## config.mk

```make
export PLATFORM = asap7
export DESIGN_NAME = wb_stage_flat
export DESIGN_NICKNAME = d
export VERILOG_FILES = /design/src/rtl/wb_stage_pkg.sv /design/src/rtl/wb_stage_if.sv /design/src/rtl/wb_fifo.sv /design/src/rtl/wb_stage.sv /design/src/flat_wrapper.sv
export SDC_FILE = /design/constraint.sdc
export NUM_CORES = 1
export LEC_CHECK = 0
export BUFFER_PORTS_ARGS = -buffer_cell BUFx2_ASAP7_75t_R
export CAP_MARGIN = 20
export CELL_PAD_IN_SITES_DETAIL_PLACEMENT = 1
export CELL_PAD_IN_SITES_GLOBAL_PLACEMENT = 1
export CORE_MARGIN = 1.2
export CORE_UTILIZATION = 40
export CORNER = TC
export DETAILED_ROUTE_END_ITERATION = 16
export HOLD_SLACK_MARGIN = 3.0
export PLACE_DENSITY_LB_ADDON = 0.1
export SLEW_MARGIN = 20
export SYNTH_ARGS = -nofsm -noshare
export SYNTH_HDL_FRONTEND = slang
export SYNTH_HIERARCHICAL = 1
export SYNTH_MINIMUM_KEEP_SIZE = 0
export SYNTH_SLANG_ARGS = --single-unit
```

## constraint.sdc

```tcl
# times in ps, capacitances in fF
create_clock -name clk -period 338 [get_ports clk]
set_clock_uncertainty 10 [all_clocks]
set_input_delay 33.8 -clock clk [delete_from_list [all_inputs] [get_ports clk]]
set_output_delay 33.8 -clock clk [all_outputs]
set_load 0.5 [all_outputs]
```

## src/rtl/wb_stage_pkg.sv

```systemverilog
// Shared widths and types for the writeback stage: register-file geometry,
// load-buffer depth and the write-port source selector.
package wb_stage_pkg;

  localparam int WB_ADDR_WIDTH = 5;
  localparam int WB_DATA_WIDTH = 32;
  localparam int WB_NREG       = 32;
  localparam int WB_FIFO_DEPTH = 2;

  typedef enum logic [1:0] {
    SRC_NONE = 2'd0,
    SRC_ALU  = 2'd1,
    SRC_FIFO = 2'd2
  } wr_src_e;

endpackage

```

## src/rtl/wb_stage_if.sv

```systemverilog
// Bundle of ALU, load-issue, load-response and register-file signals around
// the writeback stage. The stage uses the slave view; its environment uses master.
interface wb_stage_if
  import wb_stage_pkg::*;
#(
  parameter int ADDR_WIDTH = WB_ADDR_WIDTH,
  parameter int DATA_WIDTH = WB_DATA_WIDTH,
  parameter int NREG       = WB_NREG
) ();

  logic                  alu_valid;
  logic                  alu_ready;
  logic [ADDR_WIDTH-1:0] alu_rd;
  logic [DATA_WIDTH-1:0] alu_data;

  logic                  ld_issue;
  logic [ADDR_WIDTH-1:0] ld_issue_rd;

  logic                  ld_rsp_valid;
  logic                  ld_rsp_ready;
  logic [ADDR_WIDTH-1:0] ld_rsp_rd;
  logic [DATA_WIDTH-1:0] ld_rsp_data;

  logic                  wrt_en;
  logic [ADDR_WIDTH-1:0] addrD;
  logic [DATA_WIDTH-1:0] d;
  logic [NREG-1:0]       busy;
  logic                  waw_err;

  modport master (
    output alu_valid, alu_rd, alu_data,
    output ld_issue, ld_issue_rd,
    output ld_rsp_valid, ld_rsp_rd, ld_rsp_data,
    input  alu_ready, ld_rsp_ready,
    input  wrt_en, addrD, d, busy, waw_err
  );

  modport slave (
    input  alu_valid, alu_rd, alu_data,
    input  ld_issue, ld_issue_rd,
    input  ld_rsp_valid, ld_rsp_rd, ld_rsp_data,
    output alu_ready, ld_rsp_ready,
    output wrt_en, addrD, d, busy, waw_err
  );

endinterface

```

## src/rtl/wb_fifo.sv

```systemverilog
// Circular synchronous FIFO with registered count; the head entry is always
// visible on rdata_o so a pop and its data use the same edge.
module wb_fifo #(
  parameter int DEPTH = 2,
  parameter int WIDTH = 37,
  localparam int CNT_W = $clog2(DEPTH + 1)
) (
  input  logic             clk,
  input  logic             rst_n,
  input  logic             push_i,
  input  logic             pop_i,
  input  logic [WIDTH-1:0] wdata_i,
  output logic [WIDTH-1:0] rdata_o,
  output logic             full_o,
  output logic             empty_o,
  output logic [CNT_W-1:0] count_o
);

  localparam int PTR_W = (DEPTH > 1) ? $clog2(DEPTH) : 1;

  logic [WIDTH-1:0] mem_q [DEPTH];
  logic [PTR_W-1:0] wr_ptr_q, wr_ptr_d;
  logic [PTR_W-1:0] rd_ptr_q, rd_ptr_d;
  logic [CNT_W-1:0] count_q, count_d;

  function automatic logic [PTR_W-1:0] ptr_inc(input logic [PTR_W-1:0] p);
    return (p == PTR_W'(DEPTH - 1)) ? '0 : p + 1'b1;
  endfunction

  always_comb begin
    wr_ptr_d = push_i ? ptr_inc(wr_ptr_q) : wr_ptr_q;
    rd_ptr_d = pop_i  ? ptr_inc(rd_ptr_q) : rd_ptr_q;
    count_d  = count_q + CNT_W'(push_i) - CNT_W'(pop_i);
  end

  always_ff @(posedge clk or negedge rst_n) begin
    if (!rst_n) begin
      wr_ptr_q <= '0;
      rd_ptr_q <= '0;
      count_q  <= '0;
    end else begin
      wr_ptr_q <= wr_ptr_d;
      rd_ptr_q <= rd_ptr_d;
      count_q  <= count_d;
    end
  end

  // Storage carries no reset: an empty FIFO never exposes its contents.
  always_ff @(posedge clk) begin
    if (push_i) begin
      mem_q[wr_ptr_q] <= wdata_i;
    end
  end

  assign rdata_o = mem_q[rd_ptr_q];
  assign full_o  = (count_q == CNT_W'(DEPTH));
  assign empty_o = (count_q == '0);
  assign count_o = count_q;

  a_no_underflow : assert property (@(posedge clk) disable iff (!rst_n) !(pop_i && empty_o));
  a_no_overflow  : assert property (@(posedge clk) disable iff (!rst_n) !(push_i && full_o));

endmodule

```

## src/rtl/wb_stage.sv

```systemverilog
// Writeback stage: merges ALU results and buffered load responses onto the
// single register-file write port and tracks registers with loads in flight.
module wb_stage
  import wb_stage_pkg::*;
#(
  parameter int ADDR_WIDTH = WB_ADDR_WIDTH,
  parameter int DATA_WIDTH = WB_DATA_WIDTH,
  parameter int NREG       = WB_NREG,
  parameter int FIFO_DEPTH = WB_FIFO_DEPTH
) (
  input logic       clk,
  input logic       rst_n,
  wb_stage_if.slave bus
);

  localparam int ENTRY_W = ADDR_WIDTH + DATA_WIDTH;
  localparam int CNT_W   = $clog2(FIFO_DEPTH + 1);

  logic                  fifo_full;
  logic                  fifo_full_flag;
  logic                  fifo_empty;
  logic [CNT_W-1:0]      fifo_count;
  logic [ENTRY_W-1:0]    fifo_head;
  logic [ADDR_WIDTH-1:0] head_rd;
  logic [DATA_WIDTH-1:0] head_data;
  logic                  alu_xfer;
  logic                  ld_xfer;
  logic                  fifo_pop;
  wr_src_e               wr_src;

  logic                  wrt_en_q, wrt_en_d;
  logic [ADDR_WIDTH-1:0] addrD_q, addrD_d;
  logic [DATA_WIDTH-1:0] d_q, d_d;
  logic [NREG-1:0]       busy_q, busy_d;
  logic                  waw_q, waw_d;

  // Both readies come from the registered count only, never from the valids.
  assign fifo_full        = (fifo_count == CNT_W'(FIFO_DEPTH));
  assign bus.alu_ready    = !fifo_full;
  assign bus.ld_rsp_ready = !fifo_full;
  assign alu_xfer         = bus.alu_valid && !fifo_full;
  assign ld_xfer          = bus.ld_rsp_valid && !fifo_full;
  assign {head_rd, head_data} = fifo_head;

  wb_fifo #(
    .DEPTH (FIFO_DEPTH),
    .WIDTH (ENTRY_W)
  ) u_fifo (
    .clk     (clk),
    .rst_n   (rst_n),
    .push_i  (ld_xfer),
    .pop_i   (fifo_pop),
    .wdata_i ({bus.ld_rsp_rd, bus.ld_rsp_data}),
    .rdata_o (fifo_head),
    .full_o  (fifo_full_flag),
    .empty_o (fifo_empty),
    .count_o (fifo_count)
  );

  // A full buffer drains first; otherwise the ALU wins and loads wait.
  always_comb begin
    wr_src = SRC_NONE;
    if (fifo_full_flag) begin
      wr_src = SRC_FIFO;
    end else if (alu_xfer) begin
      wr_src = SRC_ALU;
    end else if (!fifo_empty) begin
      wr_src = SRC_FIFO;
    end
  end

  assign fifo_pop = (wr_src == SRC_FIFO);

  always_comb begin
    wrt_en_d = 1'b0;
    addrD_d  = addrD_q;
    d_d      = d_q;
    busy_d   = busy_q;
    waw_d    = alu_xfer && busy_q[bus.alu_rd];
    case (wr_src)
      SRC_ALU: begin
        wrt_en_d = 1'b1;
        addrD_d  = bus.alu_rd;
        d_d      = bus.alu_data;
      end
      SRC_FIFO: begin
        wrt_en_d        = 1'b1;
        addrD_d         = head_rd;
        d_d             = head_data;
        busy_d[head_rd] = 1'b0;
      end
      default: ;
    endcase
    // Applied after the clear so a same-edge reissue keeps the register busy.
    if (bus.ld_issue) begin
      busy_d[bus.ld_issue_rd] = 1'b1;
    end
  end

  always_ff @(posedge clk or negedge rst_n) begin
    if (!rst_n) begin
      wrt_en_q <= 1'b0;
      addrD_q  <= '0;
      d_q      <= '0;
      busy_q   <= '0;
      waw_q    <= 1'b0;
    end else begin
      wrt_en_q <= wrt_en_d;
      addrD_q  <= addrD_d;
      d_q      <= d_d;
      busy_q   <= busy_d;
      waw_q    <= waw_d;
    end
  end

  assign bus.wrt_en  = wrt_en_q;
  assign bus.addrD   = addrD_q;
  assign bus.d       = d_q;
  assign bus.busy    = busy_q;
  assign bus.waw_err = waw_q;

endmodule
```

## src/flat_wrapper.sv

```systemverilog
// flat-port wrapper written by rule: the top's interface ports become plain ports
module wb_stage_flat import wb_stage_pkg::*;
#(
  parameter int ADDR_WIDTH = WB_ADDR_WIDTH,
  parameter int DATA_WIDTH = WB_DATA_WIDTH,
  parameter int NREG       = WB_NREG,
  parameter int FIFO_DEPTH = WB_FIFO_DEPTH
)
  (clk, rst_n, bus_alu_valid, bus_alu_rd, bus_alu_data, bus_ld_issue, bus_ld_issue_rd, bus_ld_rsp_valid, bus_ld_rsp_rd, bus_ld_rsp_data, bus_alu_ready, bus_ld_rsp_ready, bus_wrt_en, bus_addrD, bus_d, bus_busy, bus_waw_err);
  wb_stage_if #(.ADDR_WIDTH(ADDR_WIDTH), .DATA_WIDTH(DATA_WIDTH), .NREG(NREG)) bus_i ();
  input logic clk;
  input logic rst_n;
  input wire logic [$bits(bus_i.alu_valid)-1:0] bus_alu_valid;
  input wire logic [$bits(bus_i.alu_rd)-1:0] bus_alu_rd;
  input wire logic [$bits(bus_i.alu_data)-1:0] bus_alu_data;
  input wire logic [$bits(bus_i.ld_issue)-1:0] bus_ld_issue;
  input wire logic [$bits(bus_i.ld_issue_rd)-1:0] bus_ld_issue_rd;
  input wire logic [$bits(bus_i.ld_rsp_valid)-1:0] bus_ld_rsp_valid;
  input wire logic [$bits(bus_i.ld_rsp_rd)-1:0] bus_ld_rsp_rd;
  input wire logic [$bits(bus_i.ld_rsp_data)-1:0] bus_ld_rsp_data;
  output wire logic [$bits(bus_i.alu_ready)-1:0] bus_alu_ready;
  output wire logic [$bits(bus_i.ld_rsp_ready)-1:0] bus_ld_rsp_ready;
  output wire logic [$bits(bus_i.wrt_en)-1:0] bus_wrt_en;
  output wire logic [$bits(bus_i.addrD)-1:0] bus_addrD;
  output wire logic [$bits(bus_i.d)-1:0] bus_d;
  output wire logic [$bits(bus_i.busy)-1:0] bus_busy;
  output wire logic [$bits(bus_i.waw_err)-1:0] bus_waw_err;
  assign bus_i.alu_valid = bus_alu_valid;
  assign bus_i.alu_rd = bus_alu_rd;
  assign bus_i.alu_data = bus_alu_data;
  assign bus_i.ld_issue = bus_ld_issue;
  assign bus_i.ld_issue_rd = bus_ld_issue_rd;
  assign bus_i.ld_rsp_valid = bus_ld_rsp_valid;
  assign bus_i.ld_rsp_rd = bus_ld_rsp_rd;
  assign bus_i.ld_rsp_data = bus_ld_rsp_data;
  assign bus_alu_ready = bus_i.alu_ready;
  assign bus_ld_rsp_ready = bus_i.ld_rsp_ready;
  assign bus_wrt_en = bus_i.wrt_en;
  assign bus_addrD = bus_i.addrD;
  assign bus_d = bus_i.d;
  assign bus_busy = bus_i.busy;
  assign bus_waw_err = bus_i.waw_err;
  wb_stage #(.ADDR_WIDTH(ADDR_WIDTH), .DATA_WIDTH(DATA_WIDTH), .NREG(NREG), .FIFO_DEPTH(FIFO_DEPTH)) u_core (.clk(clk), .rst_n(rst_n), .bus(bus_i));
endmodule
```

==> impl_metrics.env, run 1 <==
export IMPL_synthTopCellsByArea="DFFASRHQNx1 (26%), DFFHQNx1 (20%), AND3x1 (7.9%), INVx1 (5.4%), AO221x1 (4.3%)"
export IMPL_yosys_register_bits=149
export IMPL_yosys_warnings=34
export IMPL_cts_num_sinks=149
export IMPL_num_antenna_cells=0
export IMPL_cts_setup_buffers=0
export IMPL_cp_arrival_ps=379
export IMPL_grt_pass1_vias=8548
export IMPL_synthesis_instances=795
export IMPL_leakage_nw=107
export IMPL_setup_viol_count_final=0
export IMPL_viasPerCell=6.54
export IMPL_rows=60
export IMPL_worstSkewPairLatency_ps=85
export IMPL_grt_pass1_wl_mm=4.34
export IMPL_synth_top_area_frac=0.264
export IMPL_min_path_type="in -> reg"
export IMPL_timing_final_hold_violations=0
export IMPL_route_vias_total=8722
export IMPL_yosysSeqAreaShare=0.464
export IMPL_dieWidth_um=18.8
export IMPL_drc=0
export IMPL_dr_wl_m3_mm=1.38
export IMPL_synthDistinctLibCells=33
export IMPL_cp_required_ps=394
export IMPL_tightest_slew_ps=128
export IMPL_initial_utilization=0.407
export IMPL_fmax_mhz=3090
export IMPL_htreeDepth=4
export IMPL_fp_dieArea_um2=354
export IMPL_grt_util_all_layers=0.0932
export IMPL_cts_root_buf="BUFx4"
export IMPL_report_final_slew_viol_count=0
export IMPL_postLayoutCoreUtil=0.540
export IMPL_ys_async_sr_fraction=0.503
export IMPL_synth_most_common_cell="INVx1"
export IMPL_drt_iter0_drc=233
export IMPL_routabilityCongestion=0.534
export IMPL_drive_gt1_frac=0.422
export IMPL_path_max_fanout=45
export IMPL_synth_ff_type="DFFASRHQNx1"
export IMPL_io_pins=157
export IMPL_cts_buffers=17
export IMPL_path_class="reg -> reg"
export IMPL_synthTopCellsByCount="INVx1 (132), AND3x1 (97), DFFASRHQNx1 (75)"
export IMPL_max_clock_path_buffers=2
export IMPL_min_period_over_period=0.957
export IMPL_wl_m4_um=197
export IMPL_final_nets=1285
export IMPL_maxCapViolations=0
export IMPL_core_area_um2=265
export IMPL_cts_tree="built"
export IMPL_grt_max_degree=61
export IMPL_rsz0062_at_grt="no"
export IMPL_wl_m2_mm=1.11
export IMPL_die_h_um=18.8
export IMPL_peakVddDrop_mv=6.57
export IMPL_drtPass1Iterations=4
export IMPL_syn_area_um2=108
export IMPL_crit_path_start_kind="flip-flop"
export IMPL_fin_setup_tns_ps=0
export IMPL_endpoint_kind="flip-flop"
export IMPL_gr_total_overflow=0
export IMPL_portBuffers=156
export IMPL_synth_largest_area_cell="DFFASRHQNx1"
export IMPL_wirelength_mm=2.78
export IMPL_status="finished clean"
export IMPL_antenna_left=0
export IMPL_wl_per_cell_um=2.08
export IMPL_fin_crit_ps=323
export IMPL_path_clk_slew_ps=17
export IMPL_regToRegSetupSlack_ps=15
export IMPL_slew_headroom=0.600
export IMPL_powerDensity_mw_per_mm2=22800
export IMPL_hpwl_mm=1.85
export IMPL_syn_avg_cell_area_um2=0.136
export IMPL_area_growth_pct=32.6
## per-layer routing
layer	share of wire	GRT usage
M3	0.50	0.194
M5	0.032	0.0244
M6	0	0
M7	0	0
M2	0.40	0.208
M4	0.071	0.0264
## registers in the layout, indices dropped and copies added (netlist names)
signal	cells
u_core/u_fifo/wr_ptr_q	1
u_core/bus.addrD	5
u_core/bus.wrt_en	1
u_core/bus.waw_err	1
u_core/u_fifo/count_o	2
u_core/u_fifo/rd_ptr_q	1
u_core/bus.busy	32
u_core/u_fifo/mem_q	74
u_core/bus.d	32
## critical path: stages, from the launching register on
cell	delay (ps)
DFFASRHQNx1	69
BUFx6f	42
NAND2x1	22
OA21x2	35
NOR2x1	27
AND2x2	30
AND3x1	20
OAI22x1	14
BUFx2	23
## report_power, final
| part | switching [mW] | total (mW) | internal, mW |
|---|---|---|---|
| sequential | 0.164 | 1.14 | 0.977 |
| clock | 0.214 | 0.555 | 0.341 |
| combinational | 0.761 | 1.56 | 0.804 |
| total | 1.14 | 3.26 | 2.12 |
## timing repair
action	CTS	global route
gates resized for setup	0	4
hold buffers	192	0
endpoints found under the hold margin	160	0
endpoints found under the setup margin	0	23
## placed cells by master (no fill, tap or decap), drive strengths merged
master	Yosys	final
BUF	57	395
INV	134	141
AND3	97	97
AO21	81	81
DFFASRHQN	75	75
TIEHI	2	75
DFFHQN	74	74
NAND2	48	48
NOR2	47	47
OA21	42	42
OAI22	32	32
AO221	32	32
OR3	17	17
OA211	13	13
AND2	11	12
AND4	11	11
AOI22	5	5
AO32	4	4
XNOR2	4	4
OR4	3	3
AO222	2	2
OR2	1	1
AND5	1	1
OAI21	1	1
OA22	1	1
## through the flow
step / area, um2 / hold slack [ps] / power (mW) / std cells / setup slack [ps]
detailed placement: 123 / 35.2 / 2.61 / 1109 / 20.8
CTS: 143 / 3.88 / 3.26 / 1333 / 4.09
finish: 143 / 5.85 / 3.26 / 1334 / 14.5
floorplan: 111 / 2.64 / 2.32 / 868 / 12.3
global route: 143 / 3.24 / 3.39 / 1334 / 0.639
global placement: 123 / 35.5 / 2.60 / 1109 / 25.6
## worst paths after layout
kind	startpoint	to	depth (start not counted)
hold reg to reg	u_core/bus.busy[13]	u_core/bus.busy[13]	1
min in group asynchronous	rst_n	u_core/bus.wrt_en	5
max in group asynchronous	rst_n	u_core/bus.d[10]	5
hold / removal	bus_ld_issue_rd[4]	u_core/bus.busy[6]	5
setup reg to reg	u_core/u_fifo/rd_ptr_q	u_core/bus.busy[5]	8
setup / recovery	u_core/u_fifo/rd_ptr_q	u_core/bus.busy[5]	8
## cell families (layout without fill, tap and decap cells)
family	Yosys count	in the layout	synth area share
compound gates	213	213	0.227
xor+xnor	4	4	0.00595
buf+inv	191	536	0.108
flops	149	149	0.464
other cells	2	75	0.000811
simple gates	236	237	0.195
## layout make-up
type | instances | area [um2]
tie | 75 | 3.28
clock buffer | 25 | 5.34
multi-input combinational | 454 | 46.4
fill | 1984 | 122
timing repair buffer | 370 | 28.0
inverter | 134 | 5.90
tap | 120 | 3.50
sequential | 149 | 50.0
clock inverter | 7 | 0.627
Power figures use the tool's default switching activity.
==> run 2: changes to the inputs <==
Settings changed: BUFFER_PORTS_ARGS -buffer_cell BUFx2_ASAP7_75t_R to -buffer_cell BUFx4_ASAP7_75t_R, CORE_ASPECT_RATIO set to 1.1.
==> run 2 against run 1 <==
Net effect:
- combinational power is essentially flat
- sequential cell count is the same
- sequential share of layout area shrank 0.78 points
- fmax grew 1.8%
- worst setup slack gained 5.6 ps
- clock power grew 4.7%
- sequential power is essentially flat
- power grew 1.3%
- first-iteration DRC count shrank 31%
- count of clock-buffer cells in the layout shrank 1
- critical path type unchanged
- critical endpoint is now u_core/u_fifo/mem_q[0][13]
- highest routed layer unchanged
==> impl_metrics.env, run 2 (synthesis results as in run 1) <==
export IMPL_tightest_slew_ps=159
export IMPL_hpwl_mm=1.90
export IMPL_drt_iter0_drc=161
export IMPL_routabilityCongestion=0.553
export IMPL_num_antenna_cells=0
export IMPL_drc=0
export IMPL_fin_setup_tns_ps=0
export IMPL_powerDensity_mw_per_mm2=22600
export IMPL_crit_path_start_kind="flip-flop"
export IMPL_core_area_um2=265
export IMPL_placed_cells=1112
export IMPL_worstSkewPairLatency_ps=85
export IMPL_peakVddDrop_mv=6.80
export IMPL_drtPass1Iterations=4
export IMPL_dieWidth_um=18.1
export IMPL_drive_gt1_frac=0.411
export IMPL_cpMaxStageDelayCell="DFFASRHQNx1"
export IMPL_ctsHoldBuffers=162
export IMPL_fp_dieArea_um2=354
export IMPL_max_clock_path_buffers=2
export IMPL_wirelength_mm=2.82
export IMPL_rsz0062_at_grt="no"
export IMPL_wl_per_cell_um=2.13
export IMPL_fmax_mhz=3150
export IMPL_largest_reg_flops=74
export IMPL_final_nets=1267
export IMPL_grt_max_degree=59
export IMPL_final_cells=1322
export IMPL_final_cell_mix="BUFx2 (178), BUFx4 (158), INVx1 (132)"
export IMPL_slew_headroom=0.504
export IMPL_path_max_fanout=22
export IMPL_route_vias_total=8653
export IMPL_final_common_cell="BUFx2"
export IMPL_report_final_slew_viol_count=0
export IMPL_htreeDepth=4
export IMPL_area_growth_pct=35.6
export IMPL_rows=63
export IMPL_leakage_nw=113
export IMPL_cts_num_sinks=149
export IMPL_timing_final_hold_violations=0
export IMPL_cts_tree="built"
export IMPL_portBuffers=156
export IMPL_cts_root_buf="BUFx4"
export IMPL_slowest_delay_ps=62
export IMPL_fin_crit_ps=318
export IMPL_crit_chain="INVx1 -> OR2x2 -> AND2x2 -> AND2x4 -> BUFx6f -> NOR2x1 -> AO21x2 -> BUFx2"
export IMPL_min_period_over_period=0.941
export IMPL_viasPerCell=6.55
export IMPL_status="finished clean"
export IMPL_cts_setup_buffers=0
export IMPL_grt_util_all_layers=0.0954
export IMPL_initial_utilization=0.406
export IMPL_cts_buffers=17
export IMPL_largest_register="u_core/u_fifo/mem_q"
export IMPL_cp_arrival_ps=388
export IMPL_maxCapViolations=0
export IMPL_setup_viol_count_final=0
export IMPL_grt_pass1_wl_mm=4.33
export IMPL_endpoint_kind="flip-flop"
export IMPL_gr_total_overflow=0
export IMPL_grt_pass1_vias=8459
export IMPL_min_path_type="in -> reg"
export IMPL_antenna_left=0
export IMPL_path_clk_slew_ps=17
export IMPL_die_h_um=19.6
export IMPL_io_pins=157
export IMPL_cp_required_ps=408
export IMPL_path_class="reg -> reg"
## run 2: changes by cell type in the layout (fill, tap and decap cells not counted), sizes merged
| cell | delta |
|---|---|
| BUF | -18 |
| AND2 | -1 |
| INV | +1 |
## run 2: cell type report
cell class | count | area [um2]
clock inverter | 8 | 0.860
inverter | 134 | 5.89
timing repair buffer | 353 | 31.1
fill | 1957 | 119
tap | 126 | 3.67
multi-input combinational | 453 | 46.1
sequential | 149 | 50.0
clock buffer | 24 | 5.41
tie | 75 | 3.28
## run 2: critical path: cells and delay by family, from the launching register on
kind | cells | cell delay [ps]
buf+inv | 3 | 84
flops | 1 | 62
simple gates | 4 | 117
compound gates | 1 | 26
## run 2: metal layers
layer | up-vias | wire length (um) | part of all wire | GRT usage
M1 | 3391 | - | - | -
M2 | 4762 | 1070 | 0.38 | 0.198
M3 | 399 | 1460 | 0.52 | 0.207
M4 | 101 | 179 | 0.063 | 0.0275
M5 | 0 | 108 | 0.038 | 0.0294
M6 | 0 | 0 | 0 | 0
M7 | - | 0 | 0 | 0
## run 2: through the flow
| step | setup slack, ps | power [mW] | utilization | hold slack, ps | area [um2] |
|---|---|---|---|---|---|
| finish | 20.1 | 3.30 | 0.551 | 7.61 | 146 |
| global route | 8.39 | 3.42 | 0.551 | 3.06 | 146 |
| CTS | 21.5 | 3.31 | 0.547 | 3.02 | 145 |
| detailed placement | 31.1 | 2.69 | 0.478 | 47.1 | 127 |
| global placement | 36.3 | 2.67 | 0.478 | 47.2 | 127 |
| floorplan | 12.3 | 2.32 | - | 2.64 | 111 |
## run 2: worst paths after layout
path,start,to,slack [ps],depth (start not counted)
max,u_core/u_fifo/count_o[0],u_core/u_fifo/mem_q[0][13],20,8
min,bus_ld_rsp_data[14],u_core/u_fifo/mem_q[0][14],8,4
max reg2reg,u_core/u_fifo/count_o[0],u_core/u_fifo/mem_q[0][13],20,8
min reg2reg,u_core/bus.busy[13],u_core/bus.busy[13],47,1
max in group asynchronous,rst_n,u_core/bus.d[12],255,5
min in group asynchronous,rst_n,u_core/bus.d[30],13,5
## run 2: report_power, final
| part | internal, mW | total [mW] | switching [mW] |
|---|---|---|---|
| registers | 0.977 | 1.14 | 0.165 |
| logic | 0.844 | 1.58 | 0.736 |
| clock network | 0.353 | 0.581 | 0.228 |
| total | 2.17 | 3.30 | 1.13 |
==> run 3: changes to the inputs <==
Settings changed: CAP_MARGIN 20 to not set, CORE_ASPECT_RATIO 1.1 to 1.75, SYNTH_HIERARCHICAL 1 to not set, SYNTH_MINIMUM_KEEP_SIZE 0 to not set.
==> run 3 against run 2 <==
Net effect:
- fmax rose by 0.41%
- clock power rose by 28%
- worst hold slack got worse by 2.5 ps
- cell count fell by 4.8%
- count of clock-buffer cells in the layout rose by 2
- largest cell class unchanged
==> impl_metrics.env, run 3 <==
export IMPL_gr_total_overflow=0
export IMPL_cp_arrival_ps=365
export IMPL_syn_area_um2=106
export IMPL_ys_async_sr_fraction=0.503
export IMPL_report_final_slew_viol_count=0
export IMPL_rsz0062_at_grt="no"
export IMPL_synth_ff_type="DFFASRHQNx1"
export IMPL_path_clk_slew_ps=13
export IMPL_htreeDepth=4
export IMPL_synthTopCellsByArea="DFFASRHQNx1 (27%), DFFHQNx1 (20%), AO21x1 (6.8%), NOR2x1 (6.1%), AO221x1 (4.4%)"
export IMPL_total_power_mw=3.16
export IMPL_drive_gt1_frac=0.405
export IMPL_cts_tree="built"
export IMPL_cp_num_buf_inv=2
export IMPL_hpwl_mm=2.06
export IMPL_synthDistinctLibCells=35
export IMPL_crit_chain="AND2x4 -> AND2x2 -> INVx1 -> OA222x2 -> INVx1"
export IMPL_post_route_cell_area_um2=143
export IMPL_grt_util_all_layers=0.0993
export IMPL_synth_most_common_cell="INVx1"
export IMPL_fmax_mhz=3160
export IMPL_route_vias_total=8202
export IMPL_worstSkewPairLatency_ps=80
export IMPL_path_class="reg -> reg"
export IMPL_final_common_cell="BUFx4"
export IMPL_synthesis_instances=743
export IMPL_die_h_um=23.9
export IMPL_hold_ws_ps=5.15
export IMPL_placed_cell_area_um2=125
export IMPL_viasPerCell=6.52
export IMPL_critPathTopFamily="simple AND/OR/NAND/NOR gates"
export IMPL_slew_headroom=0.478
export IMPL_initial_utilization=0.405
export IMPL_cts_root_buf="BUFx8"
export IMPL_routabilityCongestion=0.567
export IMPL_pre_cts_ws_ps=26.3
export IMPL_path_max_fanout=30
export IMPL_cts_num_sinks=149
export IMPL_final_cells=1258
export IMPL_tightest_slew_ps=167
export IMPL_min_path_type="in -> reg"
export IMPL_final_nets=1171
export IMPL_syn_avg_cell_area_um2=0.142
export IMPL_fin_crit_ps=317
export IMPL_dieWidth_um=14.7
export IMPL_synth_largest_area_cell="DFFASRHQNx1"
export IMPL_worst_slack_ps=21.4
export IMPL_yosys_register_bits=149
export IMPL_maxCapViolations=0
export IMPL_min_period_over_period=0.937
export IMPL_fp_dieArea_um2=351
export IMPL_portBuffers=156
export IMPL_drtPass1Iterations=4
export IMPL_yosys_warnings=1
export IMPL_grt_pass1_wl_mm=4.35
export IMPL_area_growth_pct=35.7
export IMPL_slowest_delay_ps=88
export IMPL_cts_setup_buffers=0
export IMPL_yosysSeqAreaShare=0.474
export IMPL_crit_path_start_kind="flip-flop"
export IMPL_cp_required_ps=387
export IMPL_wirelength_mm=2.82
export IMPL_placed_cells=1098
export IMPL_cp_common_cell="INVx1"
export IMPL_wl_per_cell_um=2.24
export IMPL_grt_max_degree=51
export IMPL_rows=79
export IMPL_num_antenna_cells=0
export IMPL_cpMaxStageDelayCell="DFFASRHQNx1"
export IMPL_antenna_left=0
export IMPL_cts_buffers=17
export IMPL_endpoint_kind="flip-flop"
export IMPL_synth_top_area_frac=0.269
export IMPL_powerDensity_mw_per_mm2=22100
export IMPL_timing_final_hold_violations=0
export IMPL_final_cell_mix="BUFx4 (156), BUFx2 (130), INVx1 (89)"
export IMPL_largest_reg_flops=74
export IMPL_fin_setup_tns_ps=0
export IMPL_postLayoutCoreUtil=0.550
export IMPL_peakVddDrop_mv=5.45
export IMPL_status="finished clean"
export IMPL_max_clock_path_buffers=2
export IMPL_leakage_nw=110
export IMPL_setup_viol_count_final=0
export IMPL_io_pins=157
export IMPL_core_area_um2=260
export IMPL_drc=0
export IMPL_grt_pass1_vias=8463
export IMPL_drt_iter0_drc=138
export IMPL_synthTopCellsByCount="INVx1 (89), AO21x1 (82), DFFASRHQNx1 (75)"
export IMPL_largest_register="u_core.u_fifo.mem_q"
-- run 3: layout make-up --
class                           count  area [um2]
Clock inverter                      6       0.525
Timing Repair Buffer              299        26.9
Clock buffer                       26        7.87
Inverter                           92        4.08
Fill cell                        1803         117
Tap cell                          158        4.61
Tie cell                           75        3.28
Sequential cell                   149        50.0
Multi-Input combinational cell    453        45.9
-- run 3: layer usage --
layer / part of all wire / wire (um) / track usage
M2: 0.34 / 952 / 0.183
M7: 0 / 0 / 0
M4: 0.079 / 224 / 0.0340
M5: 0.041 / 115 / 0.0335
M6: 0 / 0 / 0
M3: 0.54 / 1530 / 0.229
-- run 3: kinds of logic (layout without fill, tap and decap cells) --
logic type             count (synthesis)  after routing  share of synthesized area
AO/OA/AOI/OAI                        254            254                      0.265
XOR/XNOR                               2              2                    0.00304
buffers and inverters                140            423                     0.0907
flip-flops                           149            149                      0.474
other                                  1             75                   0.000415
AND/OR/NAND/NOR                      197            197                      0.167
-- run 3: power breakdown --
part	internal, mW	switching, mW
clock	0.506	0.240
sequential	0.942	0.178
combinational	0.695	0.599
total	2.14	1.02
-- run 3: worst min-delay path, stage by stage --
cell and delay [ps]:
BUFx2 16, BUFx4 24, AND3x1 15, AO221x1 20
-- run 3: repair_timing --
action | CTS | global route
endpoints found under the hold margin | 215 | 10
gates resized for setup | 0 | 0
hold buffers | 118 | 10
-- run 3: worst paths after layout --
check | start | to | slack (ps) | cells past startpoint
worst max-delay path | u_core.u_fifo.count_o[0] | u_core.bus.addrD[0] | 21 | 5
worst min-delay path | bus_alu_data[16] | u_core.bus.d[16] | 5 | 4
worst max register to register | u_core.u_fifo.count_o[0] | u_core.bus.addrD[0] | 21 | 5
worst min register to register | u_core.u_fifo.mem_q[1][1] | u_core.bus.d[1] | 58 | 2
max in group asynchronous | rst_n | u_core.bus.d[19] | 191 | 5
min in group asynchronous | rst_n | u_core.bus.busy[4] | 12 | 4
